`config.mk`:
```
export PLATFORM = ihp-sg13g2
export DESIGN_NAME = addr_seq_unlock_flat
export DESIGN_NICKNAME = d
export VERILOG_FILES = /design/src/rtl/addr_seq_unlock_pkg.sv /design/src/rtl/addr_seq_unlock_if.sv /design/src/rtl/addr_seq_unlock_seq_timer.sv /design/src/rtl/addr_seq_unlock.sv /design/src/flat_wrapper.sv
export SDC_FILE = /design/constraint.sdc
export NUM_CORES = 1
export LEC_CHECK = 0
export BUFFER_PORTS_ARGS = -buffer_cell sg13g2_buf_2
export CAP_MARGIN = 15
export CORE_MARGIN = 17
export CORE_UTILIZATION = 50
export DETAILED_ROUTE_END_ITERATION = 7
export PLACE_DENSITY = 0.72
export SYNTH_ARGS = -nofsm -noshare
export SYNTH_HDL_FRONTEND = slang
export SYNTH_SLANG_ARGS = --single-unit
export TNS_END_PERCENT = 30
```
`constraint.sdc`:
```
create_clock -name clk -period 1.4 [get_ports clk]
set_clock_uncertainty 0.05 [all_clocks]
set_input_delay 0.21 -clock clk [delete_from_list [all_inputs] [get_ports clk]]
set_output_delay 0.21 -clock clk [all_outputs]
set_load 0.02 [all_outputs]
```
`src/rtl/addr_seq_unlock_pkg.sv`:
```
// Shared types and helpers for the address-sequence unlock block.
// Holds the FSM state encoding, the bus window decode and key-step selection.
package addr_seq_pkg;

  typedef enum logic [1:0] {
    IDLE     = 2'd0,
    SEQ      = 2'd1,
    UNLOCKED = 2'd2,
    LOCKOUT  = 2'd3
  } state_t;

  localparam logic WIN_BA13 = 1'b0;
  localparam logic WIN_BA12 = 1'b1;

  // Returns key step k of a packed key whose steps are w bits wide.
  function automatic logic [7:0] key_sel(input logic [63:0] key,
                                         input int unsigned k,
                                         input int unsigned w);
    logic [63:0] mask;
    mask = (64'd1 << w) - 64'd1;
    return 8'((key >> (k * w)) & mask);
  endfunction

endpackage

```
`src/rtl/addr_seq_unlock_if.sv`:
```
// Bus-side access signals observed by the unlock block.
// The block only listens; it never stalls the bus.
interface addr_seq_unlock_if;
  logic        access_stb;
  logic        sel_n;
  logic [13:0] ba;
  logic        br_w;

  modport master (output access_stb, sel_n, ba, br_w);
  modport slave  (input  access_stb, sel_n, ba, br_w);
endinterface

```
`src/rtl/addr_seq_unlock_seq_timer.sv`:
```
// Loadable down-counter: load to CYC, count to zero, pulse expire on the last tick.
// Latency: expire is combinational in the cycle whose edge would reach zero; no backpressure.
module seq_timer #(
  parameter int unsigned CYC = 1024
) (
  input  logic clk,
  input  logic rst_n,
  input  logic load,
  input  logic clr,
  output logic expire
);

  localparam int unsigned W = $clog2(CYC + 1);

  logic [W-1:0] cnt;

  always_ff @(posedge clk or negedge rst_n) begin
    if (!rst_n) begin
      cnt <= '0;
    end else if (load) begin
      cnt <= W'(CYC);
    end else if (clr) begin
      cnt <= '0;
    end else if (cnt != '0) begin
      cnt <= cnt - W'(1);
    end
  end

  // A reload in the expiry cycle wins, so the pulse is suppressed.
  assign expire = (cnt == W'(1)) && !load && !clr;

endmodule

```
`src/rtl/addr_seq_unlock.sv`:
```
// Unlocks on a nibble sequence of qualified reads, then shifts a board ID out on sdrd.
// Latency: all outputs registered, one clk after the qualifying strobe; passive listener, no backpressure.
module addr_seq_unlock
  import addr_seq_pkg::*;
#(
  parameter int unsigned           KEY_LEN     = 4,
  parameter int unsigned           KEY_W       = 4,
  parameter int unsigned           FIELD_LSB   = 4,
  parameter                        KEY         = 16'hA5C3,
  parameter logic [KEY_W-1:0]      RELOCK_CODE = 4'hF,
  parameter int unsigned           ID_W        = 8,
  parameter logic [ID_W-1:0]       ID          = 8'h36,
  parameter int unsigned           TIMEOUT_CYC = 1024,
  parameter int unsigned           MAX_FAIL    = 3,
  parameter int unsigned           LOCKOUT_CYC = 4096
) (
  input  logic                         clk,
  input  logic                         rst_n,
  addr_seq_unlock_if.slave             bus,
  output logic                         unlocked,
  output logic [$clog2(KEY_LEN+1)-1:0] step,
  output logic                         locked_out,
  output logic                         sdrd,
  output logic                         sdrd_oe
);

  localparam int unsigned STEP_W = $clog2(KEY_LEN + 1);
  localparam int unsigned FAIL_W = $clog2(MAX_FAIL + 1);
  localparam int unsigned IDX_W  = $clog2(ID_W);

  if (KEY_LEN * KEY_W > $bits(KEY)) begin : g_key_chk
    $error("addr_seq_unlock: KEY_LEN*KEY_W exceeds width of KEY");
  end
  if (RELOCK_CODE == '0) begin : g_relock_chk
    $error("addr_seq_unlock: RELOCK_CODE must be nonzero");
  end
  if (KEY_LEN < 2 || KEY_LEN > 8 || ID_W < 2) begin : g_range_chk
    $error("addr_seq_unlock: KEY_LEN must be 2..8 and ID_W at least 2");
  end

  state_t              state;
  logic [FAIL_W-1:0]   fail_cnt;
  logic [IDX_W-1:0]    idx;

  logic                qual;
  logic [KEY_W-1:0]    field;
  logic [KEY_W-1:0]    key_exp;
  logic [KEY_W-1:0]    key0;
  logic                in_seq;
  logic                match;
  logic [FAIL_W-1:0]   fail_inc;
  logic                lock_hit;
  logic                seq_load, seq_clr, seq_exp;
  logic                lock_load, lock_clr, lock_exp;

  assign qual = bus.access_stb && !bus.sel_n && (bus.ba[13] == WIN_BA13) &&
                (bus.ba[12] == WIN_BA12) && bus.br_w;
  assign field    = bus.ba[FIELD_LSB +: KEY_W];
  assign key_exp  = KEY_W'(key_sel(64'(KEY), int'(step), KEY_W));
  assign key0     = KEY_W'(key_sel(64'(KEY), 0, KEY_W));
  assign in_seq   = (state == IDLE) || (state == SEQ);
  assign match    = (field == key_exp);
  assign fail_inc = fail_cnt + FAIL_W'(1);
  assign lock_hit = qual && in_seq && !match && (fail_inc == FAIL_W'(MAX_FAIL));

  // Every qualified access in the key phase restarts the idle window.
  assign seq_load  = qual && in_seq;
  assign seq_clr   = (state == UNLOCKED) || (state == LOCKOUT);
  assign lock_load = lock_hit;
  assign lock_clr  = (state != LOCKOUT) && !lock_hit;

  seq_timer #(.CYC(TIMEOUT_CYC)) u_seq_tmr (
    .clk    (clk),
    .rst_n  (rst_n),
    .load   (seq_load),
    .clr    (seq_clr),
    .expire (seq_exp)
  );

  seq_timer #(.CYC(LOCKOUT_CYC)) u_lock_tmr (
    .clk    (clk),
    .rst_n  (rst_n),
    .load   (lock_load),
    .clr    (lock_clr),
    .expire (lock_exp)
  );

  always_ff @(posedge clk or negedge rst_n) begin
    if (!rst_n) begin
      state      <= IDLE;
      step       <= '0;
      unlocked   <= 1'b0;
      locked_out <= 1'b0;
      sdrd       <= 1'b0;
      sdrd_oe    <= 1'b0;
      fail_cnt   <= '0;
      idx        <= '0;
    end else begin
      sdrd_oe <= 1'b0;
      case (state)
        IDLE, SEQ: begin
          if (qual) begin
            if (match) begin
              if (step == STEP_W'(KEY_LEN - 1)) begin
                state    <= UNLOCKED;
                step     <= STEP_W'(KEY_LEN);
                unlocked <= 1'b1;
                fail_cnt <= '0;
              end else begin
                state <= SEQ;
                step  <= step + STEP_W'(1);
              end
            end else if (lock_hit) begin
              state      <= LOCKOUT;
              step       <= '0;
              locked_out <= 1'b1;
              fail_cnt   <= fail_inc;
            end else begin
              fail_cnt <= fail_inc;
              // A mismatching nibble may itself be the first key step.
              if (field == key0) begin
                state <= SEQ;
                step  <= STEP_W'(1);
              end else begin
                state <= IDLE;
                step  <= '0;
              end
            end
          end else if (state == SEQ && seq_exp) begin
            state <= IDLE;
            step  <= '0;
          end
        end
        UNLOCKED: begin
          if (qual) begin
            if (field == '0) begin
              sdrd    <= ID[idx];
              sdrd_oe <= 1'b1;
              idx     <= (idx == IDX_W'(ID_W - 1)) ? '0 : idx + IDX_W'(1);
            end else if (field == RELOCK_CODE) begin
              state    <= IDLE;
              step     <= '0;
              idx      <= '0;
              unlocked <= 1'b0;
            end
          end
        end
        LOCKOUT: begin
          if (lock_exp) begin
            state      <= IDLE;
            fail_cnt   <= '0;
            locked_out <= 1'b0;
          end
        end
        default: state <= IDLE;
      endcase
    end
  end

endmodule

```
`src/flat_wrapper.sv`:
```
// flat-port wrapper written by rule: the top's interface ports become plain ports
module addr_seq_unlock_flat import addr_seq_pkg::*;
#(
  parameter int unsigned           KEY_LEN     = 4,
  parameter int unsigned           KEY_W       = 4,
  parameter int unsigned           FIELD_LSB   = 4,
  parameter                        KEY         = 16'hA5C3,
  parameter logic [KEY_W-1:0]      RELOCK_CODE = 4'hF,
  parameter int unsigned           ID_W        = 8,
  parameter logic [ID_W-1:0]       ID          = 8'h36,
  parameter int unsigned           TIMEOUT_CYC = 1024,
  parameter int unsigned           MAX_FAIL    = 3,
  parameter int unsigned           LOCKOUT_CYC = 4096
)
  (clk, rst_n, unlocked, step, locked_out, sdrd, sdrd_oe, bus_access_stb, bus_sel_n, bus_ba, bus_br_w);
  addr_seq_unlock_if bus_i ();
  input  logic clk;
  input  logic rst_n;
  output logic unlocked;
  output logic [$clog2(KEY_LEN+1)-1:0] step;
  output logic locked_out;
  output logic sdrd;
  output logic sdrd_oe;
  input wire logic [$bits(bus_i.access_stb)-1:0] bus_access_stb;
  input wire logic [$bits(bus_i.sel_n)-1:0] bus_sel_n;
  input wire logic [$bits(bus_i.ba)-1:0] bus_ba;
  input wire logic [$bits(bus_i.br_w)-1:0] bus_br_w;
  assign bus_i.access_stb = bus_access_stb;
  assign bus_i.sel_n = bus_sel_n;
  assign bus_i.ba = bus_ba;
  assign bus_i.br_w = bus_br_w;
  addr_seq_unlock #(.KEY_LEN(KEY_LEN), .KEY_W(KEY_W), .FIELD_LSB(FIELD_LSB), .KEY(KEY), .RELOCK_CODE(RELOCK_CODE), .ID_W(ID_W), .ID(ID), .TIMEOUT_CYC(TIMEOUT_CYC), .MAX_FAIL(MAX_FAIL), .LOCKOUT_CYC(LOCKOUT_CYC)) u_core (.clk(clk), .rst_n(rst_n), .bus(bus_i), .unlocked(unlocked), .step(step), .locked_out(locked_out), .sdrd(sdrd), .sdrd_oe(sdrd_oe));
endmodule
```
## Word-level counts from Yosys, hierarchy flattened

Memory sizes are Yosys's and may differ from the RTL's. A register that Yosys moved wholly into a read port is not among the register bits.
Index checks and enable logic that the tools add are counted.

| operators by class | value |
|---|---|
| add/subtract/negate cells | 5 |
| bitwise operators | 1 |
| reductions and logical operators | 39 |
| shift operators | 1 |
| mux-type cells | 48 |
| equality and inequality tests | 23 |

Operator list:

| kind | count |
|---|---|
| 13-bit two-way mux | 3 |
| 11-bit two-way mux | 3 |
| 3-bit two-way mux | 10 |
| 2-bit two-way mux | 12 |
| 16-bit by 5-bit right shift with 4-bit output (first input constant) | 1 |
| 1-bit two-way mux | 15 |
| 5-bit AND reduction | 3 |
| 13-bit by 1-bit == test with 1-bit output (second input constant) | 1 |
| 1-bit logical AND | 13 |
| 13-bit nonzero test | 1 |
| 13-bit by 1-bit subtractor with 13-bit output (second input constant) | 1 |
| 2-bit by 1-bit != test with 1-bit output (second input constant) | 6 |
| 11-bit by 1-bit == test with 1-bit output (second input constant) | 1 |
| 11-bit nonzero test | 1 |
| 11-bit by 1-bit subtractor with 11-bit output (second input constant) | 1 |
| 2-bit != test (second input constant) | 4 |
| 1-bit logical NOT | 7 |
| 7-bit AND reduction | 1 |
| 3-bit by 1-bit adder with 3-bit output (second input constant) | 2 |
| 2-bit == test (second input constant) | 3 |
| 2-bit one-hot mux with 3 select lines | 1 |
| 3-bit one-hot mux with 2 select lines | 1 |
| 3-bit AND reduction | 2 |
| 2-bit nonzero test | 3 |
| other kinds (18) | 21 |

| word-level totals | value |
|---|---|
| input port bits | 19 |
| logic and storage cells | 127 |
| output and inout bits | 7 |
| bits in registers | 37 |
| memory bits (read-only) | 8 |
| memories kept | 1 |

Memories:

| name | depth | width | rd ports | clocked after Yosys merged registers in | write ports | line | source |
|---|---|---|---|---|---|---|---|
| (name not given) | 8 | 1 | 1 | 1 | 0 | addr_seq_unlock.sv:137 | `sdrd <= ID[idx];` |

## Depth between registers and ports, before layout

Gate-level depths: netlist of run 1.

| depth | value |
|---|---|
| word-level depth | 14 |
| gate-level depth with buffers | 7 |
| mapped depth without buffers | 5 |

## By module

A second synthesis of run 1 with hierarchy kept.

| second synthesis, totals | value |
|---|---|
| cells, all modules | 252 |
| area total of the unflattened synthesis | 3964.4 µm² |

By module, submodules not included:

| module | times used | seq. area each (µm²) | area an instance (µm²) | cells each |
|---|---|---|---|---|
| addr_seq_unlock | 1 | 685.8 | 1665.5 | 114 |
| seq_timer at u_core.u_lock_tmr | 1 | 636.9 | 1264.6 | 76 |
| seq_timer at u_core.u_seq_tmr | 1 | 538.9 | 1034.2 | 62 |

## Least setup slack after synthesis of run 1

No wires, ideal clock.

| timing | value |
|---|---|
| path kind | register to register |
| start point | register u_core.u_lock_tmr.cnt[0] |
| end point | register u_core.u_lock_tmr.cnt[11] |
| path buffers | 2 |
| clock period less this slack | 1.168 ns |
| arrival time | 1.001 ns |
| required time | 1.233 ns |
| cell stages (with the launch flop) | 8 |
| setup time | 0.117 ns |
| path slack | 0.232 ns |
| path through | dfrbpq_1 > buf_8 > nor4_2 > nand3b_1 > buf_4 > nor4_2 > mux2_1 > and2_1 |

| between the ends | value |
|---|---|
| word-level cells in the longest chain between the ends | 4 |
| elaborated cells between the ends (all ways) | 6 |
| classes of those cells | add/sub: 1; mux: 3; reduce/logical: 2 |

RTL lines:

| item | line | source |
|---|---|---|
| start, declared | addr_seq_unlock_seq_timer.sv:15 | `logic [W-1:0] cnt;` |
| start signal, assigned | addr_seq_unlock_seq_timer.sv:21 | `cnt <= W'(CYC);` |
| start signal, assigned | addr_seq_unlock_seq_timer.sv:25 | `cnt <= cnt - W'(1);` |
| 13-bit by 1-bit subtractor with 13-bit output | addr_seq_unlock_seq_timer.sv:25 |  |
| 13-bit two-way mux | addr_seq_unlock_seq_timer.sv:24 | `end else if (cnt != '0) begin` |
| 13-bit two-way mux | addr_seq_unlock_seq_timer.sv:22 | `end else if (clr) begin` |
| 13-bit two-way mux | addr_seq_unlock_seq_timer.sv:20 | `end else if (load) begin` |

Several ways; a longest one is shown, not always the timed one. The select of a mux whose other input is x is not followed.
A chain may end at the register's enable or synchronous reset.

## Worst setup path after layout of run 1

| timing | value |
|---|---|
| start point | register u_core.u_lock_tmr.cnt[9] |
| end point | register u_core.fail_cnt[1] |

| between the ends | value |
|---|---|
| word-level cells in the longest chain between the ends | 5 |

RTL lines:

| item | line | source |
|---|---|---|
| 13-bit by 1-bit == test with 1-bit output | addr_seq_unlock_seq_timer.sv:30 | `assign expire = (cnt == W'(1)) && !load && !clr;` |
| 1-bit logical AND (2 in series) | addr_seq_unlock_seq_timer.sv:30 |  |
| 2-bit by 1-bit != test with 1-bit output (no line) | - |  |
| 4-bit AND reduction (no line) | - |  |
| end signal, assigned | addr_seq_unlock.sv:117 | `fail_cnt <= fail_inc;` |
| end signal, assigned | addr_seq_unlock.sv:119 | `fail_cnt <= fail_inc;` |
| end, declared | addr_seq_unlock.sv:42 | `logic [FAIL_W-1:0] fail_cnt;` |

Every way passes these cells.

==> results of run 1 <==
## metrics by stage
step / instance area [um2] / util, % / worst slack (ns) / power [mW] / std cells
after floorplan: 3808 / - / 0.2324 / 2.322 / 235
after global placement: 4059 / 56.18 / 0.1259 / 2.494 / 268
after detailed placement: 4059 / 56.18 / 0.1136 / 2.507 / 268
after CTS: 4200 / 58.14 / 0.1558 / 2.986 / 279
after global routing: 4200 / 58.14 / 0.02090 / 3.134 / 279
final: 4200 / 58.14 / 0.1691 / 2.972 / 279
## metal layers
layer | wire length (um) | GRT usage [%] | up-vias
Metal3 | 2604 | 9.505 | 17
Metal2 | 3031 | 14.86 | 723
Metal4 | 58 | 0 | 0
Metal1 | - | - | 949
Metal5 | 0 | 0 | -
## state kept, by name, summed over array words and instances (netlist names)
name and cells:
u_core.step 3, u_core.fail_cnt 2, u_core.sdrd_oe 1, u_core.u_lock_tmr.cnt 13, u_core.unlocked 1, u_core.state 2
u_core.locked_out 1, u_core.u_seq_tmr.cnt 11, u_core.idx 3, u_core.sdrd 1
## placed cells by master (no fill, tap or decap), drive strengths merged, types with 4 or more instances in the layout
| cell | instances |
|---|---|
| a21oi | 20 |
| and2 | 6 |
| buf | 47 |
| dfrbpq | 38 |
| inv | 12 |
| mux2 | 5 |
| nand2 | 21 |
| nand2b | 10 |
| nand3 | 14 |
| nand3b | 7 |
| nand4 | 6 |
| nor2 | 21 |
| nor2b | 12 |
| nor3 | 11 |
| nor4 | 7 |
| o21ai | 16 |
| or2 | 4 |
| or4 | 6 |
| xor2 | 4 |
## power breakdown
group	total [mW]	switching [mW]	internal, mW
logic	0.724	0.412	0.312
clock network	0.484	0.245	0.240
registers	1.76	0.0965	1.67
## cells by family (layout without fill, tap and decap cells)
| kind of cell | after synthesis | in the layout | share of synthesized area (%) |
|---|---|---|---|
| compound gates | 41 | 41 | 10.15 |
| xor+xnor | 6 | 6 | 2.287 |
| buf+inv | 15 | 59 | 3.002 |
| flops | 38 | 38 | 48.88 |
| mux | 5 | 5 | 2.382 |
| simple gates | 130 | 130 | 33.30 |
## final timing paths
kind	start	endpoint	slack (ns)	cells after the start
worst min register to register	u_core.locked_out$_DFFE_PN0P_	u_core.locked_out$_DFFE_PN0P_	0.24	2
worst max register to register	u_core.u_lock_tmr.cnt[9]$_DFFE_PN0P_	u_core.fail_cnt[1]$_DFFE_PN0P_	0.17	5
worst min-delay path	rst_n	u_core.u_lock_tmr.cnt[11]$_DFFE_PN0P_	0.17	1
max in group asynchronous	rst_n	u_core.u_seq_tmr.cnt[9]$_DFFE_PN0P_	0.78	3
min in group clk	bus_ba[5]	u_core.sdrd_oe$_DFF_PN0_	0.22	3
worst max-delay path	u_core.u_lock_tmr.cnt[9]$_DFFE_PN0P_	u_core.fail_cnt[1]$_DFFE_PN0P_	0.17	5
## cell type report
cell class                      instances  share of cell area [%]
Clock inverter                          2                  0.2592
Multi-Input combinational cell        182                   43.63
Clock buffer                            9                   3.110
Timing Repair Buffer                   38                   7.387
Inverter                               10                   1.296
Sequential cell                        38                   44.32
## critical path: stages (launching register included)
cell and delay (ns):
dfrbpq_1 0.23, nor4_1 0.18, and3_1 0.21, nand4_1 0.21
a22oi_1 0.16, o21ai_1 0.07
==> results list, run 1 <==
- The run finished with clean final reports.
- Port Buffer Count: 17
* Worst slew margin relative to its limit: 88.47%
- The layout has 397 filler cells.
- Vias in the first global route: 1734
- At the worst endpoint, the required time is 1.46 ns.
* Critical Setup Path Class: reg -> reg
- The repair_antennas step left the layout with diodes totalling 0.
* Area Growth Syn to Fin: 10.29%
- In this run the remaining antenna-violating nets after routing total 0.
- Total area of multi-input combinational cells: 1833 um2
- VDD sags by at most 15410 uV.
- Sequential cell area: 1862 um2
- Peak clock frequency supported by timing: 812.4 MHz
- The most used flip-flop cell after synthesis is dfrbpq_1.
* Io pins: 26
- After the first detailed-routing iteration, the DRC count stood at 43.
- The synthesized design devotes to its leading area cell type 48.88% of total area.
* Post-CTS Resized: 0
- Synth area leaders: dfrbpq_1 49%, a21oi_1 4.8%, nand2_1 4.0%, nor2_1 4.0%, o21ai_1 3.8%
* Post-Syn Nets: 254
- Max-fanout violation count: 0
- Worst-case clock buffer depth: 2
- Power per standard cell area: 707.7 nW/um2
- Setup violations remaining at the end of the flow were counted as 0.
* Total iterations of the first detailed-routing run: 4
- The routed design could run at a clock period as short as 1.231 ns.
- The final-report max-slew violation count was 0.
- STA classifies the critical path startpoint as a flip-flop.
* Worst Path Max Fanout: 5
* Die height: 121.3 um
- Drc violations: 0
- After synthesis the netlist holds a flip-flop and latch count of 38.
- The number of hold buffers added after CTS was 0.
- Cell Rows: 22
* Average wire length per cell after detail routing: 20.41 um
- Synth warn: 1
- The clock drives 38 sinks.
- Number of buffers created by CTS: 9
- Clock tree from TritonCTS: done
- Final Hold Fails: 0
* Clock latency on the worst-skew pair: 0.23 ns
* Cell with the most instances after synthesis: dfrbpq_1
* Proportion of layout cells with a drive suffix above 1: 12.54%
* Placed wire-length estimate after detailed placement: 4298 um
- Root buffer cell: buf_4
- Largest area contributor in the netlist: dfrbpq_1
- Data arrival time at the worst-slack endpoint: 1.29 ns
- Type of destination of the critical path: flip-flop
* Setup repair after global routing missed its margin: no
- After synthesis, the netlist uses 29 different library cells.
* Static power due to leakage: 207.3 nW
- Adding up every negative setup slack in the final design gives 0 ns.
- Summing every instance area after synthesis gives 3808 um2.
- Share of the clock period used by the worst path: 87.92%
- Across the run, the number of max-cap violations was 0.
* Via density: 6.054
- On the final layout, the worst hold slack is 0.1742 ns.
- Entering global routing, the biggest net connects 9 pins.
- Global routing used 5.938% of the available tracks across all layers.
* Well-tap cell count: 0
* Post-synth top cells: 38 x dfrbpq_1, 21 x nand2_1, 21 x nor2_1
- Post-CTS Setup Repair Bufs: 0
- The first global-routing pass estimated 9604 um of wire.
* Clock transition time at the flip-flop clock pins of the worst setup and hold paths: 0.04 ns
* Via count of the routed design: 1689
- For this configuration, the core starts out at a cell density of 52.71%.
- Each instance of the synthesized netlist takes up on average 16.21 um2.
* Die footprint: 14710 um2
* Worst Max-Slew Pin Slew: 0.2890 ns
- The total area inside the core boundary comes to 7225 um2.
* Cell count after synthesis: 235
- Number of H-tree branching levels: 3
- At the end of the flow, the number of nets in the layout was 298.
* Number of antenna violations at the first check in global routing: 0
- In this run the worst hold path is classified as in -> async.
- The congestion estimate from routability-driven global placement came to 0.5264.
- Overall die width: 121.3 um
- Overflow left after global routing: 0
- Final WL: 5694 um
- Sequential share of the synthesized area: 48.88%
Note: power is estimated with default switching activity, not from simulation.
==> run 2: changes to the inputs <==
CELL_PAD_IN_SITES_DETAIL_PLACEMENT = 1   (was not set)
CELL_PAD_IN_SITES_GLOBAL_PLACEMENT = 2   (was not set)
CORE_UTILIZATION = 39   (was 50)
PLACE_DENSITY = 0.83   (was 0.72)
==> results list, run 2 (synthesis results as in run 1) <==
- Cell Rows: 25 (was 22)
- Most frequent standard cell in the layout excluding fill and tap cells: dfrbpq_1 (unchanged)
- Fraction of power consumed by the clock network: 16.0% (was 16.3%)
- Worst-case clock buffer depth: 2 (unchanged)
- Number of pins exceeding their max-slew limit in the final report: 0 (unchanged)
- Final Hold Fails: 0 (unchanged)
* Drc violations: 0 (unchanged)
- The starting density of the core was 40.96% (was 52.71%).
- The detailed router's first-iteration violation count was 106 (was 43).
- Number of H-tree branching levels: 3 (unchanged)
* Worst Max-Slew Pin Slew: 0.2259 ns (was 0.2890 ns)
- The footprint of the flip-flops and latches is 1862 um2 (unchanged).
- Combinational Power Share: 25.1% (was 24.4%)
- Area Growth Syn to Fin: 10.77% (was 10.29%)
* Worst slew margin relative to its limit: 90.99% (was 88.47%)
* Power Internal: 2.226 mW (was 2.220 mW)
- Data arrival time at the worst-slack endpoint: 1.28 ns (was 1.29 ns)
- The die span in y is 132.8 um (was 121.3 um).
* Root buffer cell: buf_4 (unchanged)
- Clock tree from TritonCTS: done (unchanged)
* Worst Path Max Fanout: 5 (unchanged)
- The count of buffers inserted at the top-level ports was 17 (unchanged).
* Post-CTS Setup Repair Bufs: 0 (unchanged)
* Number of max-cap violations: 0 (unchanged)
- Final WL: 6460 um (was 5694 um)
* Top Registers: u_core.u_lock_tmr.cnt: 13 flops, u_core.u_seq_tmr.cnt: 11 flops (unchanged)
* Total setup violations reported at the end of the flow: 0 (unchanged)
- Number of routed nets with antenna violations: 0 (unchanged)
- Net switching fraction of the power: 25.53% (was 25.32%)
* Antenna Diode Count: 0 (unchanged)
* Total iterations of the first detailed-routing run: 4 (unchanged)
* Placed wire-length estimate after detailed placement: 5075 um (was 4298 um)
- The number of nets at the end of the flow is 300 (was 298).
* CP Data Required Time: 1.45 ns (was 1.46 ns)
* Number of buffers created by CTS: 9 (unchanged)
- The aggregate global routing overflow is 0 (unchanged).
- Average wire length per cell after detail routing: 22.99 um (was 20.41 um)
- Global-route wire length before repair: 10910 um (was 9604 um)
- The category of the worst setup path capture point is a flip-flop (unchanged).
- Tmin final: 1.226 ns (was 1.231 ns)
- The switching power summed over all nets came to 0.7630 mW (was 0.7527 mW).
- Flop pwr share: 59.0% (was 59.3%)
- The area of the core is 9299 um2 (was 7225 um2).
* Count of hold-fix buffers inserted at cts: 0 (unchanged)
- The total negative setup slack was 0 ns (unchanged).
* Via density: 6.203 (was 6.054)
- Global Route Usage Sum: 5.449% (was 5.938%)
* Clock latency on the worst-skew pair: 0.23 ns (about the same)
- Setup repair after global routing missed its margin: no (unchanged).
- The detailed-routing wirelength on Metal2 is 3646 um (was 3031 um).
- Number of antenna violations at the first check in global routing: 0 (unchanged)
- Well-tap cell count: 0 (unchanged)
- The I/O pin count was 26 (unchanged).
- The type of the worst setup path is reg -> reg (unchanged).
- The largest net degree at the start of global routing was 9 (unchanged).
* Vias in the first global route: 1878 (was 1734)
- The peak supply drop was 3532 uV (was 15410 uV).
- Overall die width: 132.8 um (was 121.3 um)
- The worst min-delay path class is in -> async (unchanged).
- Run status: finished clean (unchanged)
* Clock sink total: 38 (unchanged)
- The max-fanout violation count is 0 (unchanged).
- Category of the worst setup path launch point: flip-flop (unchanged)
- The fmax came to 815.5 MHz (was 812.4 MHz).
* Total area of multi-input combinational cells: 1833 um2 (unchanged)
- Static power due to leakage: 309.3 nW (was 207.3 nW)
* Via count of the routed design: 1743 (was 1689)
- Overall power consumption: 2.989 mW (was 2.972 mW)
- Routed wl Metal4: 17 um (was 58 um)
* Clock transition time at the flip-flop clock pins of the worst setup and hold paths: 0.04 ns (about the same)
* Share of the clock period used by the worst path: 87.59% (was 87.92%)
- Layout filler cell count: 657 (was 397)
- The post-cts sizing count is 0 (unchanged).
- Top register by number of flip-flops: u_core.u_lock_tmr.cnt (unchanged)
- Routed Metal3 length: 2796 um (was 2604 um)
- The floorplan die area is 17640 um2 (was 14710 um2).
* Power per standard cell area: 708.5 nW/um2 (was 707.7 nW/um2)
- Highest-count cells in the layout ignoring fill and taps: 38 x dfrbpq_1, 21 x nor2_1, 21 x nand2_1, 21 x buf_2, 20 x a21oi_1 (was 38 x dfrbpq_1, 21 x nor2_1, 21 x nand2_1).
- Weighted congestion at the end of routability-driven global placement: 0.5173 (was 0.5264)
* Proportion of layout cells with a drive suffix above 1: 13.17% (was 12.54%)
* Flip-flop count of the largest register after layout: 13 (unchanged)
==> run 2: cell types whose count changed in the layout (fill, tap and decap cells not counted) <==
cell	before	now
buf_2	19	21
==> run 2: through the flow <==
step | instance area (um2) | utilization, % | setup slack [ns] | hold slack [ns] | instances
floorplan | 3808 | - | 0.2324 | 0.2137 | 235
global placement | 4077 | 43.84 | 0.1752 | 0.2258 | 270
detailed placement | 4077 | 43.84 | 0.1516 | 0.2317 | 270
CTS | 4218 | 45.37 | 0.1582 | 0.1797 | 281
global route | 4218 | 45.37 | 0.04872 | 0.1708 | 281
finish | 4218 | 45.37 | 0.1738 | 0.1867 | 281
==> run 2: final timing paths <==
check                                                     startpoint                                     to  slack [ns]  cells past startpoint
worst min register to register         u_core.locked_out$_DFFE_PN0P_          u_core.locked_out$_DFFE_PN0P_        0.24                      2
min in group clk                       u_core.locked_out$_DFFE_PN0P_          u_core.locked_out$_DFFE_PN0P_        0.24                      2
worst max-delay path            u_core.u_lock_tmr.cnt[9]$_DFFE_PN0P_         u_core.fail_cnt[1]$_DFFE_PN0P_        0.17                      5
max in group asynchronous                                      rst_n   u_core.u_lock_tmr.cnt[2]$_DFFE_PN0P_        0.77                      3
worst max register to register  u_core.u_lock_tmr.cnt[9]$_DFFE_PN0P_         u_core.fail_cnt[1]$_DFFE_PN0P_        0.17                      5
worst min-delay path                                           rst_n  u_core.u_lock_tmr.cnt[12]$_DFFE_PN0P_        0.19                      1
==> run 2: final cells by class <==
type / count / area share, %
inverter: 10 / 1.290
timing repair buffer: 40 / 7.785
clock inverter: 2 / 0.2581
sequential: 38 / 44.13
clock buffer: 9 / 3.097
multi-input combinational: 182 / 43.44
==> run 2: power by group through the flow <==
stage                     clock [mW]  combinational [mW]  sequential, mW
final                          0.477               0.749            1.76
after global routing           0.538               0.846            1.78
after CTS                      0.493               0.759            1.76
after detailed placement           0               0.754            1.78
after global placement             0               0.746            1.78
after floorplan                    0               0.561            1.76
==> run 2: critical path, cell delays in order (launching register included) <==
cell,delay [ns]
dfrbpq_1,0.23
nor4_1,0.19
and3_1,0.21
nand4_1,0.18
a22oi_1,0.16
o21ai_1,0.08
==> run 2: metal layers <==
layer	track usage (%)	vias up	share of wire, %
Metal1	-	957	-
Metal2	13.94	780	56
Metal3	8.509	6	43
Metal4	0	0	0.26
Metal5	0	-	0
==> run 3: changes to the inputs <==
CORE_UTILIZATION = 35   (was 39)
PLACE_DENSITY = 0.78   (was 0.83)
clock period = 1 ns   (was 1.4 ns; I/O delays follow)
==> results list, run 3 (synthesis results as in run 1) <==
- The I/O pin count is 26 (unchanged).
- Run status: finished, violations left (was finished clean).
- Type of destination of the critical path: flip-flop (unchanged)
- Most frequent standard cell in the layout excluding fill and tap cells: buf_1 (was dfrbpq_1)
- Failing checks: negative setup slack
- Overflow left after global routing: 0 (unchanged)
- Average wire length per cell after detail routing: 21.23 um (was 22.99 um)
- Highest-count cells in the layout ignoring fill and taps: 78 x buf_1, 29 x dfrbpq_1, 26 x buf_2 (was 38 x dfrbpq_1, 21 x nor2_1, 21 x nand2_1, 21 x buf_2, 20 x a21oi_1)
- The minimum hold slack was 0.1644 ns (was 0.1867 ns).
- Worst slew margin relative to its limit: 90.08% (was 90.99%)
* Antenna Diode Count: 0 (unchanged)
* Terminus of the critical flop-to-flop path: u_core.fail_cnt[1]$_DFFE_PN0P_ (unchanged)
- Global-route wire length before repair: 12850 um (was 10910 um)
- The iteration count of the initial detailed-routing pass was 4 (unchanged).
- The number of nets at the end of the flow came to 372 (was 300).
* Worst Max-Slew Pin Slew: 0.2487 ns (was 0.2259 ns)
- Hold crit path type: in -> async (unchanged)
- Clock tree from TritonCTS: done (unchanged)
- Core Region: 10580 um2 (was 9299 um2)
- Top register by number of flip-flops: u_core.u_lock_tmr.cnt (unchanged)
- Data arrival time at the worst-slack endpoint: 1.18 ns (was 1.28 ns)
* Die footprint: 19130 um2 (was 17640 um2)
* Number of max-cap violations: 0 (unchanged)
* Post-route cell area: 5086 um2 (was 4218 um2)
- The final HPWL from detailed placement was 5744 um (was 5075 um).
- Final core occ: 48.06% (was 45.37%)
- Flip-flop count of the largest register after layout: 13 (unchanged)
- Max-fanout violation count: 0 (unchanged)
- Root buffer cell: buf_4 (unchanged)
- Number of H-tree branching levels: 3 (unchanged)
- Count of hold-fix buffers inserted at cts: 0 (unchanged)
* Well-tap cell count: 0 (unchanged)
* Clock sink total: 38 (unchanged)
- The critical register-to-register path startpoint is u_core.u_lock_tmr.cnt[8]$_DFFE_PN0P_ (was u_core.u_lock_tmr.cnt[9]$_DFFE_PN0P_).
- The overall global routing resource usage was 5.745% (was 5.449%).
- Die height: 138.3 um (was 132.8 um)
- Routed Metal3 length: 3269 um (was 2796 um)
* Via count of the routed design: 1997 (was 1743)
- Max IR drop VDD: 5859 uV (was 3532 uV)
- The total negative setup slack came to -1.384 ns (was 0 ns).
* Tmin final: 1.130 ns (was 1.226 ns)
- Initial detailed-routing violation count: 71 (was 106)
- The count of antenna-violating nets left after detailed routing came to 0 (unchanged).
* Category of the worst setup path launch point: flip-flop (unchanged)
- Port Buffer Count: 17 (unchanged)
* Final worst slack: -0.1304 ns (was 0.1738 ns)
- Proportion of layout cells with a drive suffix above 1: 23.74% (was 13.17%)
- The slack of the worst reg-to-reg path came to -0.13 ns (was 0.17 ns).
- Share of the clock period used by the worst path: 113.0% (was 87.59%)
- The routability congestion estimate from global placement came to 0.5021 (was 0.5173).
- Routed wl Metal4: 80 um (was 17 um)
- Power per standard cell area: 953.5 nW/um2 (was 708.5 nW/um2)
* Number of antenna violations at the first check in global routing: 0 (unchanged)
- The detail-routed via count per cell came to 5.578 (was 6.203).
- Initial Utilization: 35.99% (was 40.96%)
* Top Registers: u_core.u_lock_tmr.cnt: 13 flops, u_core.u_seq_tmr.cnt: 11 flops (unchanged)
- The final count of negative-setup-slack endpoints is 26 (was 0).
- The synthesis-to-finish area growth is 33.54% (was 10.77%).
* Metal2 Routed Length: 4251 um (was 3646 um)
- CP Data Required Time: 1.05 ns (was 1.45 ns)
* Worst Path Max Fanout: 2 (was 5)
- The clock transition time at the flip-flop clock pins of the worst setup and hold paths is 0.04 ns (about the same).
* Number of buffers created by CTS: 9 (unchanged)
- The slowest library cell on the worst path was dfrbpq_2 (was dfrbpq_1).
- Vias in the first global route: 2211 (was 1878)
- The path depth of the worst reg2reg path came to 5 (unchanged).
- The non-filler instance count after layout is 358 (was 281).
- Number of pins exceeding their max-slew limit in the final report: 0 (unchanged)
* Critical Setup Path Class: reg -> reg (unchanged)
* Cell Rows: 27 (was 25)
- The total placed instance area is 4656 um2 (was 4077 um2).
- The horizontal die dimension was 138.3 um (was 132.8 um).
- The buffer depth of the longest clock path came to 2 (unchanged).
* Final WL: 7602 um (was 6460 um)
* Static power due to leakage: 333.4 nW (was 309.3 nW)
- The total DRC errors in the routed layout was 0 (unchanged).
- Setup repair after global routing missed its margin: yes (was no)
- The final-report hold violation count came to 0 (unchanged).
- Placed cell count: 333 (was 270)
- The fill cell instance count of the final layout is 763 (was 657).
- The source-to-sink clock delay at the later pin of the worst-skew pair came to 0.22 ns (was 0.23 ns).
- The largest net degree at the start of global routing came to 9 (unchanged).
* Peak clock frequency supported by timing: 884.7 MHz (was 815.5 MHz)
* Cell chain of the critical path: nor4_2 > and3_1 > nand4_1 > a22oi_1 > o21ai_1 (was nor4_1 > and3_1 > nand4_1 > a22oi_1 > o21ai_1)
- CP max stage delay: 0.19 ns (was 0.23 ns)
## run 3: cell count changes in the layout (fill, tap and decap cells not counted), sizes merged
cell	change
buf	+77
## run 3: worst max-delay path by stage
stage	start	end	cells after the start
4_1_cts	u_core.u_seq_tmr.cnt[3]$_DFFE_PN0P_	u_core.step[0]$_DFFE_PN0P_	5
5_1_grt	u_core.u_lock_tmr.cnt[5]$_DFFE_PN0P_	u_core.fail_cnt[1]$_DFFE_PN0P_	5
3_5_place_dp	bus_ba[4]	u_core.step[0]$_DFFE_PN0P_	7
3_3_place_gp	bus_ba[4]	u_core.step[0]$_DFFE_PN0P_	7
2_1_floorplan	u_core.u_lock_tmr.cnt[0]$_DFFE_PN0P_	u_core.u_lock_tmr.cnt[11]$_DFFE_PN0P_	7
6_report	u_core.u_lock_tmr.cnt[8]$_DFFE_PN0P_	u_core.fail_cnt[1]$_DFFE_PN0P_	5
## run 3: area by class of cell
type,count,area (um2),share of cell area [%]
multi-input combinational,182,1936,38.07
sequential,38,1878,36.92
timing repair buffer,112,1040,20.44
clock buffer,14,166.9,3.282
inverter,10,54.43,1.070
clock inverter,2,10.89,0.2141
## run 3: report_power, final
group | total (mW) | internal [mW] | switching (mW)
Sequential | 2.44 | 2.35 | 0.0918
Combinational | 1.65 | 0.831 | 0.821
Clock | 0.759 | 0.392 | 0.366
Total | 4.85 | 3.57 | 1.28
## run 3: through the flow
step                      worst slack, ns  power, mW
after floorplan                   -0.1241      3.253
after global placement            -0.1565      3.835
after detailed placement          -0.2204      3.871
after CTS                         -0.1196      4.729
after global routing              -0.2105      5.154
final                             -0.1304      4.849
## run 3: worst max-delay path, delay by kind of cell, from the launching register on
family	cells	cell delay [ns]
AO/OA/AOI/OAI	2	0.26
flip-flops	1	0.19
AND/OR/NAND/NOR	3	0.52
## run 3: timing repair
item                                    in CTS  in global routing
pin swaps                                   15                 12
resized for setup                           18                 22
endpoints found under the setup margin      27                 37
setup buffers                                3                  7
## run 3: routing by layer
layer   up-vias  global-route usage, %  share of wire (%)
Metal1     1100                      -                  -
Metal2      883                  14.82                 56
Metal3       14                  8.908                 43
Metal4        0                      0                1.1
Metal5        -                      0                  0
